--- src/rtl/sr_seq_pkg.sv ---
// Shared types and constants for the sr_latch sequencer.
package sr_seq_pkg;

  typedef enum logic [1:0] {
    IDLE   = 2'd0,
    DRIVE  = 2'd1,
    SETTLE = 2'd2,
    RESP   = 2'd3
  } state_t;

  localparam logic OP_SET   = 1'b1;
  localparam logic OP_RESET = 1'b0;

endpackage

--- src/rtl/rr_arbiter.sv ---
// Combinational round-robin arbiter: first requester at or after ptr wins.
module rr_arbiter #(
  parameter int N = 4
) (
  input  logic [N-1:0]                  req,
  input  logic [(N > 1 ? $clog2(N) : 1)-1:0] ptr,
  output logic [N-1:0]                  gnt,
  output logic                          valid
);

  logic [N-1:0] rot;
  logic [N-1:0] oh;
  logic         found;

  // Rotate so bit 0 is the pointer position, pick lowest, rotate back.
  assign rot = N'({req, req} >> ptr);

  always_comb begin
    oh    = '0;
    found = 1'b0;
    for (int unsigned i = 0; i < N; i++) begin
      if (rot[i] && !found) begin
        oh[i] = 1'b1;
        found = 1'b1;
      end
    end
  end

  assign gnt   = N'(({oh, oh} << ptr) >> N);
  assign valid = |req;

endmodule

--- src/rtl/sr_latch_sequencer.sv ---
// Arbitrates N requesters onto one sr_latch and drives clean, exclusive S/R pulses.
module sr_latch_sequencer
  import sr_seq_pkg::*;
#(
  parameter int N_REQ         = 4,
  parameter int PULSE_CYCLES  = 2,
  parameter int SETTLE_CYCLES = 1
) (
  input  logic             in_clk,
  input  logic             in_rst,
  input  logic [N_REQ-1:0] in_req,
  input  logic [N_REQ-1:0] in_op,
  input  logic             in_q,
  output logic             out_s,
  output logic             out_r,
  output logic [N_REQ-1:0] out_gnt,
  output logic [N_REQ-1:0] out_ack,
  output logic             out_err,
  output logic             out_busy
);

  localparam int MAXC = (PULSE_CYCLES > SETTLE_CYCLES) ? PULSE_CYCLES : SETTLE_CYCLES;
  localparam int CW   = $clog2(MAXC + 1);
  localparam int PW   = (N_REQ > 1) ? $clog2(N_REQ) : 1;

  state_t           state_q, state_d;
  logic [CW-1:0]    cnt_q, cnt_d;
  logic             s_q, s_d, r_q, r_d;
  logic             op_q, op_d;
  logic [N_REQ-1:0] gnt_q, gnt_d;
  logic [PW-1:0]    ptr_q, ptr_d;
  logic [PW-1:0]    win, next_ptr;
  logic [N_REQ-1:0] arb_gnt;
  logic             arb_valid;

  rr_arbiter #(.N(N_REQ)) u_arb (
    .req   (in_req),
    .ptr   (ptr_q),
    .gnt   (arb_gnt),
    .valid (arb_valid)
  );

  always_comb begin
    win = '0;
    for (int unsigned i = 0; i < N_REQ; i++) begin
      if (gnt_q[i]) win = PW'(i);
    end
    next_ptr = (win == PW'(N_REQ - 1)) ? '0 : win + PW'(1);
  end

  always_ff @(posedge in_clk or posedge in_rst) begin
    if (in_rst) begin
      state_q <= IDLE;
      cnt_q   <= '0;
      s_q     <= 1'b0;
      r_q     <= 1'b0;
      op_q    <= 1'b0;
      gnt_q   <= '0;
      ptr_q   <= '0;
    end else begin
      state_q <= state_d;
      cnt_q   <= cnt_d;
      s_q     <= s_d;
      r_q     <= r_d;
      op_q    <= op_d;
      gnt_q   <= gnt_d;
      ptr_q   <= ptr_d;
    end
  end

  // S/R are set on the grant edge so the pulse starts in the first DRIVE cycle.
  always_comb begin
    state_d = state_q;
    cnt_d   = cnt_q;
    s_d     = s_q;
    r_d     = r_q;
    op_d    = op_q;
    gnt_d   = gnt_q;
    ptr_d   = ptr_q;
    out_ack = '0;
    out_err = 1'b0;
    case (state_q)
      IDLE: begin
        if (arb_valid) begin
          gnt_d   = arb_gnt;
          op_d    = |(in_op & arb_gnt);
          s_d     = (op_d == OP_SET);
          r_d     = (op_d != OP_SET);
          cnt_d   = CW'(PULSE_CYCLES - 1);
          state_d = DRIVE;
        end
      end
      DRIVE: begin
        if (cnt_q == '0) begin
          s_d     = 1'b0;
          r_d     = 1'b0;
          cnt_d   = CW'(SETTLE_CYCLES - 1);
          state_d = SETTLE;
        end else begin
          cnt_d = cnt_q - CW'(1);
        end
      end
      SETTLE: begin
        if (cnt_q == '0) state_d = RESP;
        else             cnt_d   = cnt_q - CW'(1);
      end
      RESP: begin
        out_ack = gnt_q;
        out_err = (in_q != op_q);
        gnt_d   = '0;
        ptr_d   = next_ptr;
        state_d = IDLE;
      end
      default: state_d = IDLE;
    endcase
  end

  assign out_s    = s_q;
  assign out_r    = r_q;
  assign out_gnt  = gnt_q;
  assign out_busy = (state_q != IDLE);

endmodule

--- config.mk ---
export PLATFORM = ihp-sg13g2
export DESIGN_NAME = sr_latch_sequencer
export DESIGN_NICKNAME = d
export VERILOG_FILES = /design/src/rtl/sr_seq_pkg.sv /design/src/rtl/rr_arbiter.sv /design/src/rtl/sr_latch_sequencer.sv
export SDC_FILE = /design/constraint.sdc
export NUM_CORES = 1
export LEC_CHECK = 0
export ABC_AREA = 1
export BUFFER_PORTS_ARGS = -buffer_cell sg13g2_buf_2
export CELL_PAD_IN_SITES_DETAIL_PLACEMENT = 2
export CELL_PAD_IN_SITES_GLOBAL_PLACEMENT = 2
export CORE_MARGIN = 20
export CORE_UTILIZATION = 30
export DETAILED_ROUTE_END_ITERATION = 6
export GPL_TIMING_DRIVEN = 0
export PLACE_DENSITY = 0.77
export SETUP_SLACK_MARGIN = 0.3
export SLEW_MARGIN = 20
export SYNTH_ARGS = -nofsm -noshare
export SYNTH_HDL_FRONTEND = slang
export SYNTH_SLANG_ARGS = --single-unit
--- constraint.sdc ---
create_clock -name in_clk -period 1 [get_ports in_clk]
set_input_delay 0.1 -clock in_clk [delete_from_list [all_inputs] [get_ports in_clk]]
set_output_delay 0.1 -clock in_clk [all_outputs]
set_load 0.02 [all_outputs]
--- ihp-sg13g2_excerpts/config.mk ---
# From ihp-sg13g2/config.mk (excerpt)
# The design's config.mk overrides what is set with ?=.
export DONT_USE_CELLS += \
sg13g2_lgcp_1 \
sg13g2_sighold \
sg13g2_slgcp_1 \
sg13g2_dfrbp_2
export CORE_MARGIN ?= 17.5
export PLACE_DENSITY ?= 0.65
export MIN_ROUTING_LAYER    ?= Metal2
export MAX_ROUTING_LAYER    ?= Metal5
--- ihp-sg13g2_excerpts/tech.lef ---
# From ihp-sg13g2/lef/sg13g2_tech.lef (excerpt)
LAYER Metal2
  TYPE ROUTING ;
  DIRECTION VERTICAL ;
  PITCH 0.48 ;
  WIDTH 0.20 ;
END Metal2
LAYER Metal3
  TYPE ROUTING ;
  DIRECTION HORIZONTAL ;
  PITCH 0.42 ;
  WIDTH 0.20 ;
END Metal3
LAYER Metal4
  TYPE ROUTING ;
  DIRECTION VERTICAL ;
  PITCH 0.48 ;
  WIDTH 0.20 ;
END Metal4
LAYER Metal5
  TYPE ROUTING ;
  DIRECTION HORIZONTAL ;
  PITCH 0.42 ;
  WIDTH 0.20 ;
END Metal5
# From ihp-sg13g2/lef/sg13g2_stdcell.lef (excerpt)
SITE CoreSite
  CLASS CORE ;
  SIZE 0.48 BY 3.78 ;
END CoreSite
--- ihp-sg13g2_excerpts/setRC.tcl ---
# From ihp-sg13g2/setRC.tcl (excerpt)
# Resistance in kohm and capacitance in pF, per um of wire. Final timing uses extracted values instead.
set_layer_rc -layer Metal2 -resistance 2.53519E-03 -capacitance 1.69121E-04
set_layer_rc -layer Metal3 -resistance 1.54329E-03 -capacitance 1.82832E-04
set_layer_rc -layer Metal4 -resistance 6.31424E-04 -capacitance 1.66454E-04
set_layer_rc -layer Metal5 -resistance 6.84051E-04 -capacitance 8.57431E-05
set_wire_rc -signal -resistance 2.07259E-03 -capacitance 1.73072E-04
set_wire_rc -clock -resistance 2.48603E-03 -capacitance 1.44812E-04
--- ihp-sg13g2_excerpts/cells.lib ---
/* Parts of the Liberty data used for synthesis and timing (excerpt, values as in the source). It
   holds, for a selection of cell families, the type with the most instances after synthesis of run
   1. It also covers part of the worst setup path after synthesis of run 1. Some of that path's arcs
   have their delay table, with only the index points near the path's slews and loads. The other
   tables are samples, cut to their first index points. Everything else is left out. */
/* ihp-sg13g2/lib/sg13g2_stdcell_typ_1p20V_25C.lib */
library (sg13g2_stdcell_typ_1p20V_25C) {
  delay_model : table_lookup;
  capacitive_load_unit (1,pf);
  leakage_power_unit : "1pW";
  time_unit : "1ns";
  voltage_unit : "1V";
  nom_temperature : 25;
  nom_voltage : 1.2;
  operating_conditions (sg13g2_stdcell_typ_1p20V_25C) {
    process : 1;
    temperature : 25;
    voltage : 1.2;
  }
  lu_table_template (TIMING_DELAY_7x7ds1) {
    variable_1 : input_net_transition;
    variable_2 : total_output_net_capacitance;
  }
  power_lut_template (passive_POWER_7x1ds1) {
    variable_1 : input_transition_time;
  }
  cell (sg13g2_buf_16) {
    area : 45.36;
    pin (X) {
      direction : "output";
      function : "A";
      max_capacitance : 4.8;
      timing () {
        related_pin : "A";
        timing_sense : positive_unate;
        timing_type : combinational;
        cell_rise (TIMING_DELAY_7x7ds1) {
          index_1 ("0.0186, 0.0966");
          index_2 ("0.001, 0.3744, 0.624");
          values ( \
            "0.0559696, 0.129942, 0.174003", \
            "0.09361, 0.168776, 0.212744" \
          );
        }
      }
    }
    pin (A) {
      direction : "input";
      capacitance : 0.0170499;
    }
  }
  cell (sg13g2_dfrbpq_1) {
    area : 48.9888;
    cell_leakage_power : 510.516;
    pin (Q) {
      direction : "output";
      function : "IQ";
      max_capacitance : 0.3;
      timing () {
        related_pin : "CLK";
        timing_sense : non_unate;
        timing_type : rising_edge;
        cell_rise (TIMING_DELAY_7x7ds1) {
          index_1 ("0.0186, 0.0966, 0.174");
          index_2 ("0.001, 0.0234, 0.039");
          values ( \
            "0.156312, 0.221556, 0.264872", \
            "0.193883, 0.259702, 0.303134", \
            "0.219552, 0.28525, 0.328671" \
          );
        }
      }
    }
    pin (CLK) {
      direction : "input";
      capacitance : 0.00276968;
      internal_power () {
        rise_power (passive_POWER_7x1ds1) {
          index_1 ("0.0186, 0.0966, 0.174");
          values ( \
            "0.0110468, 0.0106605, 0.0106869" \
          );
        }
      }
    }
    pin (D) {
      direction : "input";
      capacitance : 0.00141962;
    }
    pin (RESET_B) {
      direction : "input";
      capacitance : 0.00508666;
    }
    ff (IQ,IQN) {
      clear : "RESET_B'";
      clocked_on : "CLK";
      next_state : "D";
    }
  }
  cell (sg13g2_inv_1) {
    area : 5.4432;
    cell_leakage_power : 63.0032;
    pin (Y) {
      direction : "output";
      function : "!(A)";
      max_capacitance : 0.3;
    }
    pin (A) {
      direction : "input";
      capacitance : 0.00286745;
    }
  }
  cell (sg13g2_inv_16) {
    area : 34.4736;
    pin (Y) {
      direction : "output";
      function : "!(A)";
      max_capacitance : 4.8;
      timing () {
        related_pin : "A";
        timing_sense : negative_unate;
        timing_type : combinational;
        cell_fall (TIMING_DELAY_7x7ds1) {
          index_1 ("0.0186, 0.0966");
          index_2 ("0.001, 0.3744");
          values ( \
            "0.0189125, 0.0758374", \
            "0.0346355, 0.121172" \
          );
        }
      }
    }
    pin (A) {
      direction : "input";
      capacitance : 0.0435406;
    }
  }
  cell (sg13g2_nand2_2) {
    area : 10.8864;
    pin (Y) {
      direction : "output";
      function : "!(A*B)";
      max_capacitance : 0.6;
      timing () {
        related_pin : "A";
        timing_sense : negative_unate;
        timing_type : combinational;
        cell_rise (TIMING_DELAY_7x7ds1) {
          index_1 ("0.0186, 0.0966");
          index_2 ("0.001, 0.0468");
          values ( \
            "0.0204448, 0.0866931", \
            "0.0389719, 0.129352" \
          );
        }
        cell_fall (TIMING_DELAY_7x7ds1) {
          index_1 ("0.0186, 0.0966, 0.174");
          index_2 ("0.001, 0.0468");
          values ( \
            "0.027759, 0.128487", \
            "0.0486642, 0.169885", \
            "0.0604594, 0.205843" \
          );
        }
      }
    }
    pin (A) {
      direction : "input";
      capacitance : 0.00559162;
    }
    pin (B) {
      direction : "input";
      capacitance : 0.00571313;
    }
  }
  cell (sg13g2_nand3_1) {
    area : 9.072;
    cell_leakage_power : 87.1848;
    pin (Y) {
      direction : "output";
      function : "!(A*B*C)";
      max_capacitance : 0.3;
    }
    pin (A) {
      direction : "input";
      capacitance : 0.00287977;
    }
    pin (B) {
      direction : "input";
      capacitance : 0.00300949;
    }
    pin (C) {
      direction : "input";
      capacitance : 0.00297917;
    }
  }
  cell (sg13g2_nor2_2) {
    area : 10.8864;
    pin (Y) {
      direction : "output";
      function : "!(A+B)";
      max_capacitance : 0.3;
      timing () {
        related_pin : "A";
        timing_sense : negative_unate;
        timing_type : combinational;
        cell_fall (TIMING_DELAY_7x7ds1) {
          index_1 ("0.0186, 0.0966, 0.174");
          index_2 ("0.001, 0.0234, 0.039");
          values ( \
            "0.0236448, 0.0508169, 0.0683908", \
            "0.0488899, 0.091966, 0.11369", \
            "0.0630889, 0.119788, 0.147083" \
          );
        }
      }
    }
    pin (A) {
      direction : "input";
      capacitance : 0.00580332;
    }
    pin (B) {
      direction : "input";
      capacitance : 0.00560432;
    }
  }
  cell (sg13g2_nor2b_2) {
    area : 12.7008;
    pin (Y) {
      direction : "output";
      function : "!(A+!B_N)";
      max_capacitance : 0.6;
      timing () {
        related_pin : "A";
        timing_sense : negative_unate;
        timing_type : combinational;
        cell_rise (TIMING_DELAY_7x7ds1) {
          index_1 ("0.0186, 0.0966");
          index_2 ("0.001, 0.0468, 0.078");
          values ( \
            "0.0307219, 0.166918, 0.257092", \
            "0.0513053, 0.202243, 0.292557" \
          );
        }
      }
    }
    pin (A) {
      direction : "input";
      capacitance : 0.00567165;
    }
    pin (B_N) {
      direction : "input";
      capacitance : 0.00268047;
    }
  }
}
After elaboration in Yosys (flattened, before gate mapping)
Index checks and enable logic that the tools add are counted.
{"block": "word_totals", "register_bits": 13, "in_bits": 11, "out_inout_bits": 12}
{"block": "classes", "addsub": 2, "n_eq_ne": 9, "shift": 2, "mux": 26, "bitwise_logic": 2, "reduce_logical": 19}
{"cell": "$mux W2", "count": 8}
{"cell": "$mux W1", "count": 11}
{"cell": "$reduce_and A3 Y1", "count": 3}
{"cell": "$mux W4", "count": 2}
{"cell": "$ne A2 B2 Y1 const B", "count": 4}
{"cell": "$pmux W2 S4", "count": 1}
{"cell": "$pmux W4 S2", "count": 1}
{"cell": "$reduce_or A4 Y1", "count": 2}
{"cell": "$shl A8 B2 Y8", "count": 1}
{"cell": "$shr A8 B2 Y4", "count": 1}
{"cell": "$eq A2 B2 Y1 const B", "count": 3}
{"cell": "$pmux W2 S3", "count": 1}
{"cell": "$reduce_bool A2 Y1", "count": 3}
{"cell": "$and A4 B4 Y4", "count": 1}
{"cell": "$logic_not A2 Y1", "count": 2}
{"cell": "$pmux W1 S2", "count": 2}
{"cell": "$reduce_and A2 Y1", "count": 2}
{"cell": "$logic_and A1 B1 Y1", "count": 3}
{"cell": "$logic_not A1 Y1", "count": 3}
{"cell": "$reduce_bool A3 Y1", "count": 1}
{"cell": "$add A2 B1 Y2 const B", "count": 1}
{"cell": "$eq A2 B1 Y1 const B", "count": 1}
{"cell": "$sub A2 B1 Y2 const B", "count": 1}
{"cell": "$ne A1 B1 Y1", "count": 1}
{"cell": "$not A1 Y1", "count": 1}

Depth between registers and ports, before layout
Gate-level depths: netlist of run 1.
{"block": "logic_depth", "ltp_word": 17, "ltp_mapped": 15, "ltp_nobuf": 14}

By module
From an unflattened synthesis of run 1, not the netlist that was laid out.
{"block": "hier_totals", "hier_cells": 155, "area_unflattened_um2": 1809.0}
{"mod": "sr_latch_sequencer", "instances": 1, "cells_each": 90, "area_per_inst_um2": 1237.4}
{"mod": "rr_arbiter", "instances": 1, "cells_each": 65, "area_per_inst_um2": 571.5}

Worst setup path after synthesis of run 1
Ideal clock, no wire load.
{"block": "synth_path", "kind": "reg-to-reg", "start": "register ptr_q[0]", "end": "register op_q", "setup_time_ps": 118, "t_arrival_ps": 982, "required_ps": 882, "setup_slack_ps": -100, "stages_incl_launch_ff": 16, "n_path_buf": 1, "synth_period_minus_slack_ps": 1100, "cell_sequence": "dfrbpq_1 buf_16 inv_16 nand2_2 nand3_1 nand2_2 nand2_2 nor2b_2 nand2_2 nand3_1 nand2_2 nor2b_2 nor2_2 nand2_2 nand2_2 nand2_1"}
{"block": "synth_between", "elab_chain_len": 14, "word_cells_on_any_way": 16, "classes_between": "shift (2); mux (6); bitwise (1); reduce/logical (7)"}
{"item": "from (decl)", "line": "sr_latch_sequencer.sv:31", "text": "logic [PW-1:0] ptr_q, ptr_d;"}
{"item": "from (signal assigned)", "line": "sr_latch_sequencer.sv:67", "text": "ptr_q <= ptr_d;"}
{"item": "$shr A8 B2 Y4", "line": "rr_arbiter.sv:16", "text": "assign rot = N'({req, req} >> ptr);"}
{"item": "$mux W1", "line": "rr_arbiter.sv:22", "text": "if (rot[i] && !found) begin"}
{"item": "$logic_not A1 Y1", "line": "rr_arbiter.sv:22"}
{"item": "$logic_and A1 B1 Y1", "line": "rr_arbiter.sv:22"}
{"item": "$mux W1", "line": "rr_arbiter.sv:22"}
{"item": "$logic_not A1 Y1", "line": "rr_arbiter.sv:22"}
{"item": "$logic_and A1 B1 Y1", "line": "rr_arbiter.sv:22"}
{"item": "$mux W1", "line": "rr_arbiter.sv:22"}
{"item": "$logic_not A1 Y1", "line": "rr_arbiter.sv:22"}
{"item": "$logic_and A1 B1 Y1", "line": "rr_arbiter.sv:22"}
{"item": "$mux W1", "line": "rr_arbiter.sv:22"}
{"item": "$shl A8 B2 Y8 (*)", "line": "rr_arbiter.sv:29", "text": "assign gnt = N'(({oh, oh} << ptr) >> N);"}
{"item": "$and A4 B4 Y4 (*)", "line": "sr_latch_sequencer.sv:86", "text": "op_d = |(in_op & arb_gnt);"}
{"item": "$reduce_or A4 Y1 (*)", "line": "sr_latch_sequencer.sv:86"}
{"item": "to (signal assigned)", "line": "sr_latch_sequencer.sv:65", "text": "op_q <= op_d;"}
{"item": "to (decl)", "line": "sr_latch_sequencer.sv:29", "text": "logic op_q, op_d;"}
Every way passes the cells marked *; elsewhere a longest branch is shown, timed or not.
A chain may end at the register's enable or synchronous reset.

Worst setup path in the final report of run 1
Ends and elaborated chain as after synthesis.

Cells and area after synthesis of run 1, for the excerpt's cell types
{"cell_type": "nand3_1", "count": 23, "total_area_um2": 208.7}
{"cell_type": "nand2_2", "count": 15, "total_area_um2": 163.3}
{"cell_type": "inv_1", "count": 14, "total_area_um2": 76.2}
{"cell_type": "dfrbpq_1", "count": 13, "total_area_um2": 636.9}
{"cell_type": "nor2b_2", "count": 5, "total_area_um2": 63.5}
{"cell_type": "nor2_2", "count": 3, "total_area_um2": 32.7}
{"cell_type": "buf_16", "count": 1, "total_area_um2": 45.4}
{"cell_type": "inv_16", "count": 1, "total_area_um2": 34.5}
{"cell_type": "other types (14)", "count": 53, "total_area_um2": 440.9}
{"cell_type": "total", "count": 128, "total_area_um2": 1701.9}

Worst setup path after synthesis of run 1, arc by arc
Ideal clock, no wire load.
{"block": "synth_launch", "kind": "reg-to-reg", "launch_clock_arrival_ns": 0.0000}
{"cell_type": "dfrbpq_1", "pins": "CLK to Q", "edge_in_out": "rise to rise", "in_slew_ns": 0.0000, "fanout": 1, "load_pF": 0.0173, "arc_delay_ns": 0.1948, "t_out_ns": 0.1948}
{"cell_type": "buf_16", "pins": "A to X", "edge_in_out": "rise to rise", "in_slew_ns": 0.0798, "fanout": 9, "load_pF": 0.0740, "arc_delay_ns": 0.1002, "t_out_ns": 0.2950}
{"cell_type": "inv_16", "pins": "A to Y", "edge_in_out": "rise to fall", "in_slew_ns": 0.0347, "fanout": 9, "load_pF": 0.0391, "arc_delay_ns": 0.0286, "t_out_ns": 0.3236}
{"cell_type": "nand2_2", "pins": "A to Y", "edge_in_out": "fall to rise", "in_slew_ns": 0.0178, "fanout": 2, "load_pF": 0.0058, "arc_delay_ns": 0.0272, "t_out_ns": 0.3508}
{"cell_type": "nand3_1", "pins": "A to Y", "edge_in_out": "rise to fall", "in_slew_ns": 0.0216, "fanout": 1, "load_pF": 0.0055, "arc_delay_ns": 0.0722, "t_out_ns": 0.4231}
{"cell_type": "nand2_2", "pins": "B to Y", "edge_in_out": "fall to rise", "in_slew_ns": 0.0711, "fanout": 4, "load_pF": 0.0148, "arc_delay_ns": 0.0645, "t_out_ns": 0.4876}
{"cell_type": "nand2_2", "pins": "A to Y", "edge_in_out": "rise to fall", "in_slew_ns": 0.0523, "fanout": 2, "load_pF": 0.0110, "arc_delay_ns": 0.0606, "t_out_ns": 0.5482}
{"cell_type": "nor2b_2", "pins": "A to Y", "edge_in_out": "fall to rise", "in_slew_ns": 0.0502, "fanout": 2, "load_pF": 0.0114, "arc_delay_ns": 0.0712, "t_out_ns": 0.6195}
{"cell_type": "nand2_2", "pins": "A to Y", "edge_in_out": "rise to fall", "in_slew_ns": 0.0694, "fanout": 2, "load_pF": 0.0057, "arc_delay_ns": 0.0530, "t_out_ns": 0.6725}
{"cell_type": "nand3_1", "pins": "A to Y", "edge_in_out": "fall to rise", "in_slew_ns": 0.0388, "fanout": 1, "load_pF": 0.0060, "arc_delay_ns": 0.0470, "t_out_ns": 0.7195}
{"cell_type": "nand2_2", "pins": "B to Y", "edge_in_out": "rise to fall", "in_slew_ns": 0.0540, "fanout": 2, "load_pF": 0.0087, "arc_delay_ns": 0.0620, "t_out_ns": 0.7815}
{"cell_type": "nor2b_2", "pins": "A to Y", "edge_in_out": "fall to rise", "in_slew_ns": 0.0432, "fanout": 1, "load_pF": 0.0058, "arc_delay_ns": 0.0518, "t_out_ns": 0.8333}
{"cell_type": "nor2_2", "pins": "A to Y", "edge_in_out": "rise to fall", "in_slew_ns": 0.0462, "fanout": 2, "load_pF": 0.0084, "arc_delay_ns": 0.0434, "t_out_ns": 0.8767}
{"cell_type": "nand2_2", "pins": "B to Y", "edge_in_out": "fall to rise", "in_slew_ns": 0.0293, "fanout": 1, "load_pF": 0.0057, "arc_delay_ns": 0.0349, "t_out_ns": 0.9116}
{"cell_type": "nand2_2", "pins": "A to Y", "edge_in_out": "rise to fall", "in_slew_ns": 0.0269, "fanout": 2, "load_pF": 0.0057, "arc_delay_ns": 0.0405, "t_out_ns": 0.9522}
{"cell_type": "nand2_1", "pins": "A to Y", "edge_in_out": "fall to rise", "in_slew_ns": 0.0418, "fanout": 1, "load_pF": 0.0014, "arc_delay_ns": 0.0303, "t_out_ns": 0.9824}
{"block": "synth_capture", "t_arrival_ns": 0.9824, "required_ns": 0.8824, "setup_slack_ns": -0.1000}

==> results of run 1 <==
per-stage QoR:
step                      TNS (ps)  area [um^2]  total power, mW  setup WS [ps]  cells
after floorplan               -172         1750             2.26          -65.3    128
after global placement        -544         1950             2.59           -167    150
after detailed placement     -4660         1990             2.71           -738    156
after CTS                    -2120         2260             3.26           -350    172
after global routing         -3130         2540             3.91           -488    186
final                        -2270         2540             3.67           -380    186
layer usage:
layer	vias to the layer above	part of all wire, %
Metal1	539	-
Metal2	470	63
Metal3	0	37
Metal4	0	0
Metal5	-	0
state kept, by name (all words and copies together) (netlist names):
name / cells
ptr_q: 2
out_r: 1
cnt_q: 2
out_s: 1
state_q: 2
out_gnt: 4
op_q: 1
worst max-delay path, delay by kind of cell (launching register included):
family	cells	cell delay, ps
flip-flops	1	210
buffers and inverters	4	240
AND/OR/NAND/NOR	13	800
cell families after synthesis:
logic type / synth area share, %
simple gates: 44.8
buf+inv: 11.1
compound gates: 6.72
flops: 37.4
repair_timing:
action                                  4_1_cts  5_1_grt
setup buffers                                12       14
gates cloned                                  0        0
resized for setup                            18       26
pin swaps                                     9       14
endpoints found under the setup margin       19       19
cell type report:
class                           count  area share [%]
Clock inverter                      1           0.214
Multi-Input combinational cell     96            37.9
Clock buffer                        3            1.72
Buffer                              3            3.29
Timing Repair Buffer               54            26.5
Inverter                           16            5.08
Sequential cell                    13            25.3
how the worst min path moves through the flow:
stage	to	slack, ps	depth (start not counted)
6_report	out_r	220	5
5_1_grt	out_r	240	5
4_1_cts	out_r	220	5
3_5_place_dp	cnt_q[1]	260	2
3_3_place_gp	cnt_q[1]	260	2
2_1_floorplan	cnt_q[1]	250	2
power by group through the flow:
stage | Clock (mW) | Sequential, mW | Combinational, mW
after floorplan | 0 | 1.14 | 1.13
after global placement | 0 | 1.11 | 1.49
after detailed placement | 0 | 1.11 | 1.59
after CTS | 0.239 | 1.10 | 1.92
after global routing | 0.254 | 1.13 | 2.53
final | 0.231 | 1.11 | 2.33
cell usage after synthesis:
master | n | area share, %
nor4_1 | 1 | 0.64
and2_1 | 1 | 0.53
buf_1 | 1 | 0.43
nor2_1 | 6 | 2.6
o21ai_1 | 6 | 3.2
dfrbpq_1 | 13 | 37
nor2b_1 | 4 | 2.1
nand2b_1 | 1 | 0.53
nand2_2 | 15 | 9.6
or2_1 | 1 | 0.53
buf_16 | 1 | 2.7
buf_4 | 1 | 0.85
inv_16 | 1 | 2.0
inv_4 | 1 | 0.64
nand2_1 | 23 | 9.8
a221oi_1 | 1 | 0.85
nor2_2 | 3 | 1.9
nand3_1 | 23 | 12
inv_1 | 14 | 4.5
nor3_1 | 1 | 0.53
nor2b_2 | 5 | 3.7
a21oi_1 | 5 | 2.7
layout by cell type (no fill, tap or decap):
cell type  synthesis  final
dfrbpq_2           0      3
nor2b_2            5      8
a21oi_2            0      3
buf_2              0     20
buf_1              1     23
inv_2              0      4
or2_1              1      1
dfrbpq_1          13     10
and2_1             1      1
buf_8              0      9
nor4_1             1      1
nand2_2           15     25
nor2_1             6      2
nor3_2             0      1
a221oi_1           1      1
buf_16             1      4
inv_16             1      1
nand3_1           23     23
nand2_1           23     13
nand2b_1           1      1
nor2b_1            4      1
inv_1             14     11
inv_4              1      1
buf_4              1      4
a21oi_1            5      2
o21ai_1            6      6
nor2_2             3      7
==> key figures, run 1 <==
Global route
  – All-layer global routing usage: 4.44%
  – Top Usage Layer GRT: Metal2
  – Total grt overflow: 0
  – Initial antenna violation count: 0
  – GR Util Metal3: 6.67%
  – First-pass GRT wire length: 6810 um
  – GR Util Metal2: a little under an eighth
  – Largest net degree at the start of global routing: 9
  – Metal4 usage: 0%
  – Vias in the first global route: 1,088

Clocking
  – Max H-tree Level: 1
  – Sink Count: 13
  – Num CTS Buffers: 3
  – Worst-path clk slew: 50 ps
  – Clock Path Buffers: 2
  – Post-CTS Hold Fix Bufs: 0
  – Worst-skew pair later-pin latency: 170 ps
  – Root Driver: buf_4
  – CTS tree: built

Synth
  – Sequential fraction of the synthesis area: between 30 and 40%
  – Synth Cell Area: 1700 um^2
  – Seq cells post-synth: 13
  – Cell count after synthesis: about 130
  – Net count after synthesis: 139
  – Yosys warning total: 1
  – Syn avg cell area: 13.3 um^2
  – Yosys cell types: 22

Worst setup path
  – Req. time, crit path: about 1100 ps
  – Critical path launch point type: flip-flop
  – Crit path from: ptr_q[0]
  – Cell with the most instances on the worst path: nand2_2
  – R2R depth: 17
  – Crit. End Element: flip-flop
  – Critical path arrival: 1440 ps
  – Critical Path End: op_q
  – RR Endpoint: op_q
  – Crit-path cells: buf_16 > buf_16 > inv_16 > buf_16 > nand2_2 > nand3_1 > nand2_2 > nand2_2 > nor2_2 > nand2_2 > nand3_1 > nand2_2 > nor2b_2 > nor2_2 > nand2_2 > nand2_2 > nand2_2
  – Worst setup path class: flip-flop to flip-flop
  – Worst R2R Setup Slack: -380 ps
  – Origin of the critical flop-to-flop path: ptr_q[0]
  – Slowest cell on the critical path: dfrbpq_2
  – Worst path max stage delay: approximately 210 ps
  – CP max FO: 5

Place
  – DP Wirelength: 3340 um
  – PortBufs: 22
  – Gp weighted congestion: ~0.50

Power and ir drop
  – Gate power share: 63.4%
  – P_leak: 192 nW
  – Cell Pwr Density: about 1400 nW/um^2
  – Sequential power share: 30.3%
  – Internal: between 2 and 2.5 mW
  – Switching power: ~1.4 mW
  – VDD IR max: between 10 and 15 mV
  – Clock network fraction of total power: approximately 6.3%
  – Net Sw Frac: 38.0%

Final layout
  – Register area: 642 um^2
  – Antenna diodes: 0
  – Fill cells: 372
  – Nets: 198
  – Share of post-route cells with drive strength above 1: about half
  – Area delta synth->final: 49.1%
  – Multi-input logic area: just under 1000 um^2
  – Fin util: 47.2%

STA
  – Clock Skew: 1.59 ps
  – Pins over their fanout limit: 0
  – Final setup violation count: 7
  – Hold_ws: between 200 and 250 ps
  – RSZ-0062 raised after global routing: yes
  – Slew margin rel.: just under 90%
  – Setup WS post-layout: -380 ps
  – Min Tclk post-route: 1380 ps
  – Actual slew at the worst max-slew pin: 287 ps
  – Hold Vio Cnt, Final: 0
  – Max frequency: 725 MHz
  – Fin. max-slew vios: 0
  – Crit share post-route: 138%

Routing
  – WL Metal4: 0 um
  – DR vias: 1,009
  – Total iterations of the first detailed-routing run: 4
  – Iter 0 DRT Violations: 33
  – Drt wl/cell: between 20 and 30 um
  – Wirelength, routed: ~4700 um
  – WL Metal3: 1770 um
  – DRC Markers: 0
  – ANT nets after route: 0
  – DR vias/cell: 5.42
  – Metal2 WL: 2980 um

Flow run
  – Max Cap Viol: 0

Floorplanning
  – Starting Density: 31.6%
  – Rows: 19
  – # Taps: 0
  – Die height: 115 um
  – DIE WIDTH: 115 um
  – Core area: 5380 um^2
  – # IOs: 23
  – Die area: ~13,000 um^2

Run status
  – Failing checks: setup timing
  – Status: finished with violations

Worst hold path
  – Hold wc startpoint: in_op[0]
  – Worst Hold Class: input pin to flip-flop
No activity file was read; power rests on OpenSTA's default activity.
==> inputs of run 2 (changes only) <==
--- a/constraint.sdc
+++ b/constraint.sdc
@@ -3,2 +3,2 @@
 set_output_delay 0.1 -clock in_clk [all_outputs]
-set_load 0.02 [all_outputs]
+set_load 0.05 [all_outputs]
==> key figures, run 2 (same netlist as run 1, synthesis figures left out) <==
Run status
  – Status: finished with violations
  – Failing checks: setup timing

Final layout
  – Area delta synth->final: 54.4%
  – Max reg flops: 4 (unchanged)
  – Commonest cells after routing, fill and taps aside: nand2_2, nand3_1, buf_1, buf_2, nand2_1
  – Share of post-route cells with drive strength above 1: 51.9% (+3.5 points)
  – Register area: 650 um^2 (+1.1%)
  – Multi-input logic area: 967 um^2 (+0.57%)
  – Fill cells: 363 (-2.4%)
  – Nets: 199 (+0.51%)
  – Fin util: 48.9% (+1.7 points)
  – Post-route cell area: 2630 um^2 (+3.5%)
  – Antenna diodes: 0 (unchanged)

Global route
  – Largest net degree at the start of global routing: 9 (unchanged)
  – First-pass GRT wire length: 7340 um (+7.7%)
  – Initial antenna violation count: 0 (unchanged)
  – Vias in the first global route: 1,154 (+6.1%)
  – All-layer global routing usage: 4.71% (+0.26 points)
  – Total grt overflow: 0 (unchanged)

Worst setup path
  – Origin of the critical flop-to-flop path: ptr_q[0]
  – CP max FO: 3 (-2)
  – Critical path launch point type: flip-flop
  – Critical path arrival: 1530 ps (+90 ps)
  – Crit path from: ptr_q[0]
  – Worst setup path class: flip-flop to flip-flop
  – Req. time, crit path: 1060 ps (about the same)
  – Crit. End Element: flip-flop

Clocking
  – Clock Path Buffers: 2 (unchanged)
  – Worst-path clk slew: 50 ps (about the same)
  – Root Driver: buf_4
  – Post-CTS Hold Fix Bufs: 0 (unchanged)
  – Max H-tree Level: 1 (unchanged)
  – CTS tree: built
  – Sink Count: 13 (unchanged)
  – Worst-skew pair later-pin latency: 180 ps (about the same)
  – Num CTS Buffers: 3 (unchanged)

Routing
  – DR vias: 1,046 (+3.7%)
  – Total iterations of the first detailed-routing run: 4 (unchanged)
  – Wirelength, routed: 5100 um (+7.5%)
  – WL Metal4: 52 um (+52 um)
  – Metal2 WL: 2970 um (-0.17%)
  – WL Metal3: 2080 um (+17%)
  – DR vias/cell: 5.59 (+3.1%)
  – ANT nets after route: 0 (unchanged)
  – Drt wl/cell: 27.3 um (+6.9%)
  – Iter 0 DRT Violations: 23 (-30%)
  – DRC Markers: 0 (unchanged)

STA
  – Crit share post-route: 147% (+9.3 points)
  – Min Tclk post-route: 1470 ps (+93.1 ps)
  – Max frequency: 679 MHz (-6.3%)
  – Fin. max-slew vios: 0 (unchanged)
  – Setup WS post-layout: -473 ps (-93.1 ps)
  – Setup TNS: -2930 ps (-657 ps)
  – Slew margin rel.: 86.6% (-2.0 points)
  – Clock Skew: 1.67 ps (+0.0739 ps)
  – Hold Vio Cnt, Final: 0 (unchanged)
  – RSZ-0062 raised after global routing: yes
  – Hold_ws: 234 ps (+11.5 ps)
  – Actual slew at the worst max-slew pin: 336 ps (+49.1 ps)
  – Final setup violation count: 8 (+1)
  – Pins over their fanout limit: 0 (unchanged)

Floorplanning
  – Core area: 5380 um^2 (unchanged)
  – Die height: 115 um (unchanged)
  – Die area: 13,300 um^2 (unchanged)
  – # IOs: 23 (unchanged)
  – DIE WIDTH: 115 um (unchanged)
  – Rows: 19 (unchanged)
  – # Taps: 0 (unchanged)
  – Starting Density: 31.6% (unchanged)

Power and ir drop
  – P_leak: 191 nW (-0.22%)
  – Cell Pwr Density: 1520 nW/um^2 (+5.2%)
  – VDD IR max: 12.0 mV (+19%)

Place
  – Placed Area: 2010 um^2 (+1.0%)
  – Gp weighted congestion: 0.514 (+2.0%)
  – PortBufs: 22 (unchanged)
  – DP Wirelength: 3390 um (+1.4%)

Worst hold path
  – Hold wc startpoint: in_op[1]
  – Worst Hold Class: input pin to flip-flop

Flow run
  – Max Cap Viol: 0 (unchanged)
## run 2: cell types whose count changed in the layout (fill, tap and decap cells not counted), moves of 2 or more
cell | before | now
dfrbpq_2 | 3 | 7
dfrbpq_1 | 10 | 6
buf_1 | 23 | 21
buf_8 | 9 | 11
nand2_2 | 25 | 23
nand2_1 | 13 | 15
## run 2: where the power goes
part / switching [mW] / internal (mW)
combinational: 1.40 / 1.24
sequential: 0.0995 / 1.02
clock: 0.116 / 0.114
## run 2: metrics by stage
step,total power [mW],std cells,worst slack [ps]
after CTS,3.52,175,-374
after global placement,2.77,150,-169
final,4.00,187,-473
after global routing,4.21,187,-549
after floorplan,2.44,128,-66.6
after detailed placement,2.89,156,-780
## run 2: worst max-delay path: stages, from the launching register on
cell	delay, ps
dfrbpq_2	210
buf_16	80
buf_16	70
buf_1	90
nand2_1	80
nand2_1	80
nand2b_1	110
nand2_1	100
nor2_2	110
nand2_2	60
nand3_1	50
nand2_2	90
nor2b_2	70
nor2_2	50
nand2_2	30
nand2_2	50
nand2_1	30
## run 2: final timing paths
path,to,slack (ps),cells after the start
setup / recovery,op_q,-470,16
max in group asynchronous,out_s,570,3
hold / removal,out_r,230,5
min in group asynchronous,ptr_q[0],340,3
hold reg to reg,cnt_q[1],290,2
setup reg to reg,op_q,-470,16
## run 2: timing repair
| action | in CTS | in global routing |
|---|---|---|
| endpoints found under the setup margin | 19 | 19 |
| gates resized for setup | 27 | 26 |
| pin swaps | 7 | 12 |
| setup buffers | 15 | 12 |
## run 2: layout make-up
class	instances	share of cell area, %
timing repair buffer	55	28.6
clock inverter	1	0.207
buffer	3	3.18
inverter	16	4.83
sequential	13	24.7
clock buffer	3	1.66
multi-input combinational	96	36.8
## run 2: metal layers
layer | vias up | share of wire, % | global-route usage (%)
Metal2 | 498 | 58 | 11.9
Metal1 | 540 | - | -
Metal3 | 8 | 41 | 7.48
Metal4 | 0 | 1.0 | 0
Metal5 | - | 0 | 0
==> inputs of run 3 (changes only) <==
Settings changed: ABC_AREA 1 to default, CORE_UTILIZATION 30 to 29, PLACE_DENSITY 0.77 to 0.76.
==> key figures, run 3 <==
Final layout
  – Fill cells: 290 (-20%)
  – Max reg flops: 4 (unchanged)
  – Area delta synth->final: 54.0%
  – Most common cell after layout, fill and taps aside: buf_2
  – Commonest cells after routing, fill and taps aside: buf_2, buf_8, o21ai_1, dfrbpq_1
  – Share of post-route cells with drive strength above 1: 44.6% (-7.3 points)
  – Antenna diodes: 0 (unchanged)
  – Nets: 151 (-24%)
  – Post-route cell area: 2120 um^2 (-19%)
  – Fin util: 48.1% (-0.77 points)

STA
  – Max frequency: 880 MHz (+30%)
  – Slew margin rel.: 90.5% (+3.9 points)
  – Final setup violation count: 3 (-5)
  – Setup WS post-layout: -136 ps (+337 ps)
  – Actual slew at the worst max-slew pin: 239 ps (-96.6 ps)
  – Hold Vio Cnt, Final: 0 (unchanged)
  – Fin. max-slew vios: 0 (unchanged)
  – Setup TNS: -338 ps (+2590 ps)
  – Crit share post-route: 114% (-34 points)
  – Min Tclk post-route: 1140 ps (-337 ps)
  – RSZ-0062 raised after global routing: yes
  – Clock Skew: 1.89 ps (+0.221 ps)
  – Pins over their fanout limit: 0 (unchanged)

Power and ir drop
  – Switching power: 1.10 mW (-32%)
  – Net Sw Frac: 35.3% (-5.1 points)
  – Cell Pwr Density: 1460 nW/um^2 (-3.7%)
  – Gate power share: 57.3% (-8.8 points)
  – Clock network fraction of total power: 5.8% (about the same)
  – P_leak: 160 nW (-17%)
  – Internal: 2.01 mW (-16%)
  – VDD IR max: 6.96 mV (-42%)
  – Sequential power share: 36.9% (+8.8 points)

Synth
  – Seq cells post-synth: 13 (unchanged)
  – Dominant cell type by area after synthesis: dfrbpq_1
  – Cell count after synthesis: 92 (-28%)
  – Ranking of synthesized cells by area: dfrbpq_1, o21ai_1, nand2b_1
  – Most frequent cell after synthesis: dfrbpq_1
  – Sequential fraction of the synthesis area: 46.2% (+8.8 points)
  – Top cells by count, synth: dfrbpq_1, nor2_1, o21ai_1
  – Area share of the largest cell type after synthesis: 46.2% (+8.8 points)
  – Net count after synthesis: 103 (-26%)
  – Yosys warning total: 1 (unchanged)
  – Syn avg cell area: 15.0 um^2 (+13%)
  – Synth Cell Area: 1380 um^2 (-19%)
  – Ys flop type: dfrbpq_1
  – Yosys cell types: 23 (+4.5%)

Floorplanning
  – Rows: 17 (-2)
  – Starting Density: 31.2% (-0.42 points)
  – # Taps: 0 (unchanged)
  – Die area: 11,900 um^2 (-11%)
  – Core area: 4410 um^2 (-18%)
  – Die height: 109 um (-5.6%)
  – DIE WIDTH: 109 um (-5.6%)
  – # IOs: 23 (unchanged)

Worst setup path
  – Critical path arrival: 1210 ps (-320 ps)
  – Critical path launch point type: flip-flop
  – Req. time, crit path: 1070 ps (about the same)
  – Worst setup path class: flip-flop to flip-flop
  – Crit. End Element: flip-flop
  – CP max FO: 5 (+2)
  – Worst R2R Setup Slack: -140 ps (+340 ps)

Worst hold path
  – Worst Hold Class: input pin to flip-flop

Global route
  – First-pass GRT wire length: 5760 um (-21%)
  – Total grt overflow: 0 (unchanged)
  – Initial antenna violation count: 0 (unchanged)
  – Vias in the first global route: 882 (-24%)
  – All-layer global routing usage: 4.36% (-0.35 points)
  – Largest net degree at the start of global routing: 9 (unchanged)

Clocking
  – Max H-tree Level: 1 (unchanged)
  – Root Driver: buf_2
  – CTS tree: built
  – Num CTS Buffers: 3 (unchanged)
  – Worst-skew pair later-pin latency: 180 ps (about the same)
  – Clock Path Buffers: 2 (unchanged)
  – Worst-path clk slew: 80 ps (+30 ps)
  – Sink Count: 13 (unchanged)
  – Post-CTS Hold Fix Bufs: 0 (unchanged)

Run status
  – Failing checks: setup timing
  – Status: finished with violations

Routing
  – DR vias/cell: 5.79 (+3.5%)
  – DRC Markers: 0 (unchanged)
  – Wirelength, routed: 3910 um (-23%)
  – DR vias: 805 (-23%)
  – Iter 0 DRT Violations: 18 (-22%)
  – ANT nets after route: 0 (unchanged)
  – Total iterations of the first detailed-routing run: 4 (unchanged)
  – Drt wl/cell: 28.2 um (+3.1%)

Place
  – DP Wirelength: 2680 um (-21%)
  – Placed Area: 1670 um^2 (-17%)
  – Gp weighted congestion: 0.511 (-0.64%)
  – PortBufs: 22 (unchanged)

Flow run
  – Max Cap Viol: 0 (unchanged)
[run 3: cell count changes after synthesis, moves of 5 or more]
cell      delta
nand2_1     -19
nand3_1     -17
nand2_2     -15
inv_1        -8
nand2b_1     +7
nor2b_2      -5
[run 3: worst paths after layout]
| kind | end | from | cells past startpoint |
|---|---|---|---|
| max in group asynchronous | out_gnt[0] | in_rst | 3 |
| worst max register to register | out_r | ptr_q[1] | 7 |
| worst min register to register | out_s | out_s | 2 |
| min in group asynchronous | ptr_q[1] | in_rst | 3 |
| worst max-delay path | out_r | ptr_q[1] | 7 |
| worst min-delay path | out_gnt[2] | in_req[2] | 3 |
[run 3: cell families after synthesis]
logic type,share of synthesized area (%)
simple gates,32.1
compound gates,13.8
flops,46.2
buf+inv,5.67
xor+xnor,2.11
[run 3: per-stage QoR]
stage	worst slack [ps]	instances	power [mW]	hold WS (ps)
floorplan	89.8	92	1.99	208
global placement	-43.0	114	2.25	275
detailed placement	-207	118	2.32	281
CTS	-126	137	2.95	155
global route	-192	139	3.26	157
finish	-136	139	3.10	157
[run 3: what timing repair did]
action / 4_1_cts / 5_1_grt
pin swaps: 8 / 7
setup buffers: 15 / 2
setup endpoints to repair: 18 / 22
gates resized for setup: 34 / 13
[run 3: layout make-up]
type                       count  area (um^2)  area share, %
sequential                    13          644           30.4
multi-input combinational     70          719           33.9
clock inverter                 1         5.44          0.257
buffer                         3         70.8           3.34
inverter                       6         38.1           1.80
clock buffer                   3         27.2           1.28
timing repair buffer          43          617           29.1
[run 3: worst max-delay path: stages, from the launching register on]
cell      delay [ps]
dfrbpq_2         210
buf_8             70
buf_16            60
nor2_1            40
a221oi_1         210
nand3b_1         120
and4_1           190
a21o_1           110
[run 3: layer usage]
| layer | vias to the layer above | share of wire, % | GRT usage (%) | wire length [um] |
|---|---|---|---|---|
| Metal1 | 419 | - | - | - |
| Metal2 | 382 | 59 | 12.1 | 2290 |
| Metal3 | 4 | 41 | 6.16 | 1600 |
| Metal4 | 0 | 0.41 | 0 | 16 |
| Metal5 | - | 0 | 0 | 0 |
[run 3: power by group through the flow]
stage | sequential [mW] | combinational [mW] | clock, mW
2_1_floorplan | 1.26 | 0.724 | 0
3_3_place_gp | 1.13 | 1.12 | 0
3_5_place_dp | 1.14 | 1.18 | 0
4_1_cts | 1.13 | 1.63 | 0.181
5_1_grt | 1.17 | 1.90 | 0.199
6_report | 1.15 | 1.78 | 0.181
